`src/rtl/game_pkg.sv`:
```
// Shared game definitions: FSM state encoding plus screen, bird and pipe geometry.
// The render controller imports this too, so bird/pipe geometry has a single source.
package game_pkg;

  typedef enum logic [1:0] {
    ST_IDLE  = 2'd0,
    ST_PLAY  = 2'd1,
    ST_DYING = 2'd2,
    ST_OVER  = 2'd3
  } state_e;

  // Rows are unsigned; columns are signed so a pipe can slide off the left edge.
  localparam logic [9:0]         SCREEN_HEIGHT = 10'd480;
  localparam logic signed [10:0] BIRD_X        = 11'sd303;
  localparam logic signed [10:0] BIRD_WIDTH    = 11'sd34;
  localparam logic [9:0]         BIRD_HEIGHT   = 10'd24;
  localparam logic [9:0]         BIRD_START_Y  = 10'd228;
  localparam logic [9:0]         GROUND_Y      = SCREEN_HEIGHT - BIRD_HEIGHT;
  localparam logic signed [5:0]  GRAVITY       = 6'sd1;
  localparam logic signed [5:0]  FLAP_VELOCITY = -6'sd8;
  localparam logic signed [5:0]  MAX_FALL      = 6'sd10;
  localparam logic signed [10:0] PIPE_WIDTH    = 11'sd52;
  localparam logic [9:0]         PIPE_GAP      = 10'd120;
  localparam logic signed [10:0] PIPE_SPACING  = 11'sd320;
  localparam logic signed [10:0] PIPE_SPEED    = 11'sd2;
  localparam logic signed [10:0] PIPE0_START_X = 11'sd640;
  localparam logic signed [10:0] PIPE1_START_X = 11'sd960;
  localparam logic [9:0]         GAP_RESET_Y   = 10'd192;
  localparam logic [9:0]         GAP_BASE_Y    = 10'd64;
  localparam logic [5:0]         DEATH_FRAMES  = 6'd60;
  localparam logic [15:0]        SCORE_MAX     = 16'd999;
  localparam logic [15:0]        LFSR_SEED     = 16'hACE1;

  function automatic logic [9:0] gap_from_lfsr(input logic [15:0] lfsr);
    return GAP_BASE_Y + {2'b00, lfsr[7:0]};
  endfunction

endpackage

```
`src/rtl/game_state_controller_lfsr16.sv`:
```
// Free-running 16-bit Fibonacci LFSR (x^16 + x^14 + x^13 + x^11 + 1), one step per clock.
// Output is the register itself; no enable and no backpressure.
module lfsr16 #(
  parameter logic [15:0] SEED = 16'hACE1
) (
  input  logic        iClock,
  input  logic        iResetN,
  output logic [15:0] oLfsr
);

  logic [15:0] r_lfsr;
  logic        w_fb;

  assign w_fb  = r_lfsr[0] ^ r_lfsr[2] ^ r_lfsr[3] ^ r_lfsr[5];
  assign oLfsr = r_lfsr;

  always_ff @(posedge iClock or negedge iResetN) begin
    if (!iResetN) r_lfsr <= SEED;
    else          r_lfsr <= {w_fb, r_lfsr[15:1]};
  end

endmodule

```
`src/rtl/game_state_controller.sv`:
```
// Frame-rate game sequencer: FSM, bird physics, two scrolling pipes, collision and score.
// All outputs are registered and move one cycle after iFrameStart; there is no backpressure.
module game_state_controller
  import game_pkg::*;
(
  input  logic        iClock,
  input  logic        iResetN,
  input  logic        iFrameStart,
  input  logic        iFlap,
  output logic [1:0]  oState,
  output logic [9:0]  oBirdY,
  output logic [15:0] oScore,
  output logic [10:0] oPipe0X,
  output logic [10:0] oPipe1X,
  output logic [9:0]  oPipe0GapY,
  output logic [9:0]  oPipe1GapY,
  output logic        oScrollEn
);

  state_e             r_state, w_state_nxt;
  logic [9:0]         r_bird_y, w_bird_y_nxt;
  logic signed [5:0]  r_vel, w_vel_nxt;
  logic [15:0]        r_score, w_score_nxt;
  logic signed [10:0] r_pipe0_x, r_pipe1_x, w_pipe0_x_nxt, w_pipe1_x_nxt;
  logic [9:0]         r_gap0, r_gap1, w_gap0_nxt, w_gap1_nxt;
  logic [5:0]         r_death_cnt, w_death_cnt_nxt;
  logic               r_flap_d, r_flap_pending, w_flap_pending_nxt;
  logic               r_scroll_en;

  logic [15:0]        w_lfsr;
  logic               w_flap;
  logic signed [5:0]  w_vel_grav;
  logic signed [10:0] w_y_sum;
  logic               w_ground;
  logic [9:0]         w_y_clamp;
  logic signed [10:0] w_p0_step, w_p1_step, w_p0_x, w_p1_x;
  logic               w_p0_wrap, w_p1_wrap;
  logic [9:0]         w_p0_gap, w_p1_gap;
  logic [1:0]         w_cross_cnt;
  logic [15:0]        w_score_sum, w_score_inc;
  logic               w_hit;

  function automatic logic passes_bird(input logic signed [10:0] x_old,
                                       input logic signed [10:0] x_new);
    return (x_old + PIPE_WIDTH >= BIRD_X) && (x_new + PIPE_WIDTH < BIRD_X);
  endfunction

  function automatic logic hits_pipe(input logic signed [10:0] x,
                                     input logic [9:0]         gap,
                                     input logic [9:0]         y);
    logic overlap;
    logic outside;
    overlap = (x < BIRD_X + BIRD_WIDTH) && (x + PIPE_WIDTH > BIRD_X);
    outside = (y < gap) || (y + BIRD_HEIGHT > gap + PIPE_GAP);
    return overlap && outside;
  endfunction

  lfsr16 #(.SEED(LFSR_SEED)) u_lfsr (
    .iClock  (iClock),
    .iResetN (iResetN),
    .oLfsr   (w_lfsr)
  );

  // A rising edge landing on the tick cycle counts for that tick.
  assign w_flap = r_flap_pending | (iFlap & ~r_flap_d);

  // Position moves by the velocity held before this tick; velocity then updates.
  assign w_vel_grav = (r_vel >= MAX_FALL - GRAVITY) ? MAX_FALL : r_vel + GRAVITY;
  assign w_y_sum    = $signed({1'b0, r_bird_y}) + $signed({{5{r_vel[5]}}, r_vel});
  assign w_ground   = w_y_sum >= $signed({1'b0, GROUND_Y});
  assign w_y_clamp  = w_y_sum[10] ? 10'd0 : (w_ground ? GROUND_Y : w_y_sum[9:0]);

  assign w_p0_step = r_pipe0_x - PIPE_SPEED;
  assign w_p1_step = r_pipe1_x - PIPE_SPEED;
  assign w_p0_wrap = w_p0_step <= -PIPE_WIDTH;
  assign w_p1_wrap = w_p1_step <= -PIPE_WIDTH;
  assign w_p0_x    = w_p0_wrap ? w_p0_step + PIPE_SPACING + PIPE_SPACING : w_p0_step;
  assign w_p1_x    = w_p1_wrap ? w_p1_step + PIPE_SPACING + PIPE_SPACING : w_p1_step;
  assign w_p0_gap  = w_p0_wrap ? gap_from_lfsr(w_lfsr) : r_gap0;
  assign w_p1_gap  = w_p1_wrap ? gap_from_lfsr(w_lfsr) : r_gap1;

  assign w_cross_cnt = {1'b0, passes_bird(r_pipe0_x, w_p0_x)}
                     + {1'b0, passes_bird(r_pipe1_x, w_p1_x)};
  assign w_score_sum = r_score + {14'd0, w_cross_cnt};
  assign w_score_inc = (w_score_sum > SCORE_MAX) ? SCORE_MAX : w_score_sum;

  assign w_hit = hits_pipe(w_p0_x, w_p0_gap, w_y_clamp) || hits_pipe(w_p1_x, w_p1_gap, w_y_clamp);

  always_comb begin
    w_state_nxt        = r_state;
    w_bird_y_nxt       = r_bird_y;
    w_vel_nxt          = r_vel;
    w_score_nxt        = r_score;
    w_pipe0_x_nxt      = r_pipe0_x;
    w_pipe1_x_nxt      = r_pipe1_x;
    w_gap0_nxt         = r_gap0;
    w_gap1_nxt         = r_gap1;
    w_death_cnt_nxt    = r_death_cnt;
    w_flap_pending_nxt = w_flap;
    if (iFrameStart) begin
      w_flap_pending_nxt = 1'b0;
      unique case (r_state)
        ST_IDLE: begin
          w_bird_y_nxt  = BIRD_START_Y;
          w_vel_nxt     = 6'sd0;
          w_pipe0_x_nxt = PIPE0_START_X;
          w_pipe1_x_nxt = PIPE1_START_X;
          if (w_flap) begin
            w_state_nxt = ST_PLAY;
            w_vel_nxt   = FLAP_VELOCITY;
            w_score_nxt = 16'd0;
          end
        end
        ST_PLAY: begin
          w_vel_nxt     = w_flap ? FLAP_VELOCITY : w_vel_grav;
          w_bird_y_nxt  = w_y_clamp;
          w_pipe0_x_nxt = w_p0_x;
          w_pipe1_x_nxt = w_p1_x;
          w_gap0_nxt    = w_p0_gap;
          w_gap1_nxt    = w_p1_gap;
          w_score_nxt   = w_score_inc;
          if (w_ground || w_hit) begin
            w_state_nxt     = ST_DYING;
            w_death_cnt_nxt = 6'd0;
          end
        end
        ST_DYING: begin
          w_vel_nxt    = w_vel_grav;
          w_bird_y_nxt = w_y_clamp;
          if (r_death_cnt == DEATH_FRAMES - 6'd1) begin
            w_state_nxt     = ST_OVER;
            w_death_cnt_nxt = 6'd0;
          end else begin
            w_death_cnt_nxt = r_death_cnt + 6'd1;
          end
        end
        ST_OVER: begin
          if (w_flap) w_state_nxt = ST_IDLE;
        end
        default: w_state_nxt = ST_IDLE;
      endcase
    end
  end

  always_ff @(posedge iClock or negedge iResetN) begin
    if (!iResetN) begin
      r_state        <= ST_IDLE;
      r_bird_y       <= BIRD_START_Y;
      r_vel          <= 6'sd0;
      r_score        <= 16'd0;
      r_pipe0_x      <= PIPE0_START_X;
      r_pipe1_x      <= PIPE1_START_X;
      r_gap0         <= GAP_RESET_Y;
      r_gap1         <= GAP_RESET_Y;
      r_death_cnt    <= 6'd0;
      r_flap_d       <= 1'b0;
      r_flap_pending <= 1'b0;
      r_scroll_en    <= 1'b0;
    end else begin
      r_state        <= w_state_nxt;
      r_bird_y       <= w_bird_y_nxt;
      r_vel          <= w_vel_nxt;
      r_score        <= w_score_nxt;
      r_pipe0_x      <= w_pipe0_x_nxt;
      r_pipe1_x      <= w_pipe1_x_nxt;
      r_gap0         <= w_gap0_nxt;
      r_gap1         <= w_gap1_nxt;
      r_death_cnt    <= w_death_cnt_nxt;
      r_flap_d       <= iFlap;
      r_flap_pending <= w_flap_pending_nxt;
      r_scroll_en    <= (w_state_nxt == ST_PLAY);
    end
  end

  assign oState     = r_state;
  assign oBirdY     = r_bird_y;
  assign oScore     = r_score;
  assign oPipe0X    = r_pipe0_x;
  assign oPipe1X    = r_pipe1_x;
  assign oPipe0GapY = r_gap0;
  assign oPipe1GapY = r_gap1;
  assign oScrollEn  = r_scroll_en;

endmodule

```
`config.mk`:
```
export PLATFORM = ihp-sg13g2
export DESIGN_NAME = game_state_controller
export DESIGN_NICKNAME = d
export VERILOG_FILES = /design/src/rtl/game_pkg.sv /design/src/rtl/game_state_controller_lfsr16.sv /design/src/rtl/game_state_controller.sv
export SDC_FILE = /design/constraint.sdc
export NUM_CORES = 1
export LEC_CHECK = 0
export CAP_MARGIN = 20
export CORE_MARGIN = 20
export CORE_UTILIZATION = 40
export CTS_BUF_LIST = sg13g2_buf_8 sg13g2_buf_16
export CTS_CLUSTER_SIZE = 4
export DETAILED_ROUTE_END_ITERATION = 10
export DONT_BUFFER_PORTS = 1
export HOLD_SLACK_MARGIN = 0.15
export SKIP_LAST_GASP = 1
export SLEW_MARGIN = 5
export SYNTH_ARGS = -nofsm -noshare
export SYNTH_HDL_FRONTEND = slang
export SYNTH_HIERARCHICAL = 1
export SYNTH_SLANG_ARGS = --single-unit
```
`constraint.sdc`:
```
create_clock -name iClock -period 3.3 [get_ports iClock]
set_input_delay 0.66 -clock iClock [delete_from_list [all_inputs] [get_ports iClock]]
set_output_delay 0.66 -clock iClock [all_outputs]
set_load 0.02 [all_outputs]
```
==> flow_summary.yaml <==
run_status:
  outcome: "finished, violations left"
  violations: "fanout limit"
setup_path:
  cp.arrival_ns: 3.17
  cpMostUsedCell: "a21oi_1"
  path_class: "reg2reg"
  max_stage_delay_ns: 0.43
  crit_required_ns: 3.48
  cp-start-kind: "flip-flop"
  crit_chain: "a22oi_1, o21ai_1, buf_1, a21oi_1, nor3_1, a21oi_1, a221oi_1, a21o_1, nand3_1, a221oi_1, or4_1, a21o_1, nand4_1, buf_4, buf_1, a21oi_1"
  r2r_start: "oBirdY[1]"
  cpMaxStageDelayCell: "a221oi_1"
  rr_worst_depth: 16
  r2r_slack_ns: 0.31
  critPathCaptureType: "flip-flop"
  cp_max_fo: 7
  r2r_end: "r_death_cnt[1]"
sta:
  period_needed_ns: 2.99
  hold_viol_final: 0
  maxSlewViolCount: 0
  clock_skew_ns: 0.00506
  drv_fanout: 1
  finalCritPeriodShare_pct: 90.6
  slew_headroom_pct: 81.1
  setup_viol: 0
  fmax_mhz: 334
  tightest_slew_ns: 0.474
  rsz0062_at_grt: "no"
  setup_tns_ns: 0
die:
  taps: 0
  die_h_um: 225
  ios: 75
  num_rows: 48
  fp.dieW_um: 225
  die_area_um2: 50500
  initial_core_util_pct: 40.8
  design.core.area_um2: 33400
route:
  wl_um: 28600
  drt_iter0_drc: 317
  post_drt_via_cell_ratio: 6.88
  post-route-drc-count: 0
  drtAntennaViolNets: 0
  first_pass_iters: 4
  wl_per_cell_um: 28.1
  num_vias: 6992
placed_design:
  io_buffers: 0
  dp_hpwl_um: 21800
  place_congestion: 0.508
clocking:
  root_buffer: "buf_8"
  cts_buffer_depth: 2
  cts.sinks: 92
  path_clk_slew_ns: 0.03
  cts_tree: "done"
  htree_levels: 4
  clk_latency_ns: 0.31
  cts_made_buffers: 17
global_routing:
  track_usage_pct: 7.46
  gr-total-overflow: 0
  antenna_found_initial: 0
  grt_max_degree: 93
  grt_first_pass_wirelength_um: 44500
  grt_pass1_vias: 6805
finish:
  antenna_cells: 0
  syn_to_final_growth_pct: 1.60
  num-fill-cells: 2120
  multiInputGateArea_um2: 7590
  layout-drive-gt1-share_pct: 4.33
  nNetsFinal: 1019
  seq_area_um2: 4510
synth:
  syn_area_per_cell_um2: 13.3
  synth.cell_area_um2: 13600
  synth_warnings: 4
  synthCells: 1029
power_and_ir_drop:
  power.density_nw_per_um2: 424
  irDropWorstVdd_v: 0.00630
  p_total_mw: 5.88
  leakage_nw: 1290
min_path:
  min_to: "u_lfsr/oLfsr[8]"
  hold_path_startpoint: "u_lfsr/oLfsr[9]"
  hold_class: "reg2reg"
  hold_depth: 0
job:
  cap_violations: 0
## worst max-delay path, delay by kind of cell, from the launching register on
kind,cells,cell delay [ns]
compound gates,9,1.69
simple gates,4,0.50
buf+inv,3,0.39
flops,1,0.30
## cell usage in the layout, fill, tap and decap left out, types with 9 or more instances in the layout
master,count
a22oi_1,33
a21o_1,31
nand2_1,91
a21oi_1,74
xor2_1,12
and3_1,14
nor3_1,31
nand3_1,45
dfrbpq_1,92
xnor2_1,27
nand2b_1,25
or2_1,15
buf_1,65
nor2_1,68
o21ai_1,130
buf_16,16
nand4_1,21
a221oi_1,24
nor4_1,15
tielo,9
and2_1,24
inv_1,75
mux2_1,27
## state kept, by name, indices dropped and copies added (netlist names), 2 cells and up
name	count
r_death_cnt	6
oPipe0X	10
oPipe0GapY	10
oState	2
oPipe1X	10
oScore	10
u_lfsr/oLfsr	16
r_vel	6
oBirdY	9
oPipe1GapY	10
## worst max path at each step
stage | to | cells past startpoint | start | slack [ns]
finish | r_death_cnt[1] | 16 | oBirdY[1] | 0.31
global route | r_death_cnt[5] | 16 | oBirdY[1] | 0.07
CTS | r_death_cnt[2] | 14 | oBirdY[1] | 0.16
detailed placement | r_death_cnt[2] | 14 | oBirdY[1] | 0.18
global placement | r_death_cnt[4] | 15 | oBirdY[1] | 0.32
floorplan | r_death_cnt[2] | 19 | oBirdY[3] | 0.96
## power breakdown
part / total, mW / switching, mW / internal (mW)
logic: 2.66 / 1.70 / 0.965
clock network: 1.10 / 0.367 / 0.730
registers: 2.11 / 0.268 / 1.85
total: 5.88 / 2.33 / 3.54
## routing by layer
layer / routed length [µm] / GRT usage, % / vias to the layer above
Metal1: - / - / 3589
Metal2: 14600 / 18.1 / 3214
Metal3: 13000 / 12.3 / 187
Metal4: 1020 / 0 / 2
Metal5: 8 / 0 / -
## cell type report
cell class	count	area share, %
Inverter	75	3.02
Clock inverter	4	0.157
Tie cell	9	0.471
Multi-Input combinational cell	752	54.8
Clock buffer	17	5.41
Timing Repair Buffer	68	3.64
Sequential cell	92	32.5
## metrics by stage
step	hold slack, ns	instances	setup slack (ns)	instance area, µm²	util, %
global placement	0.185	995	0.320	13100	39.1
global route	0.192	1017	0.0714	13900	41.4
finish	0.190	1017	0.309	13900	41.4
floorplan	0.184	1037	0.955	13700	-
detailed placement	0.184	995	0.185	13100	39.1
CTS	0.192	1016	0.161	13800	41.4
## what timing repair did
item                                    CTS  global route
endpoints found under the setup margin    0             9
setup buffers                             0             1
resized for setup                         0             2
hold buffers                              0             0
(Power assumes the default switching activity.)
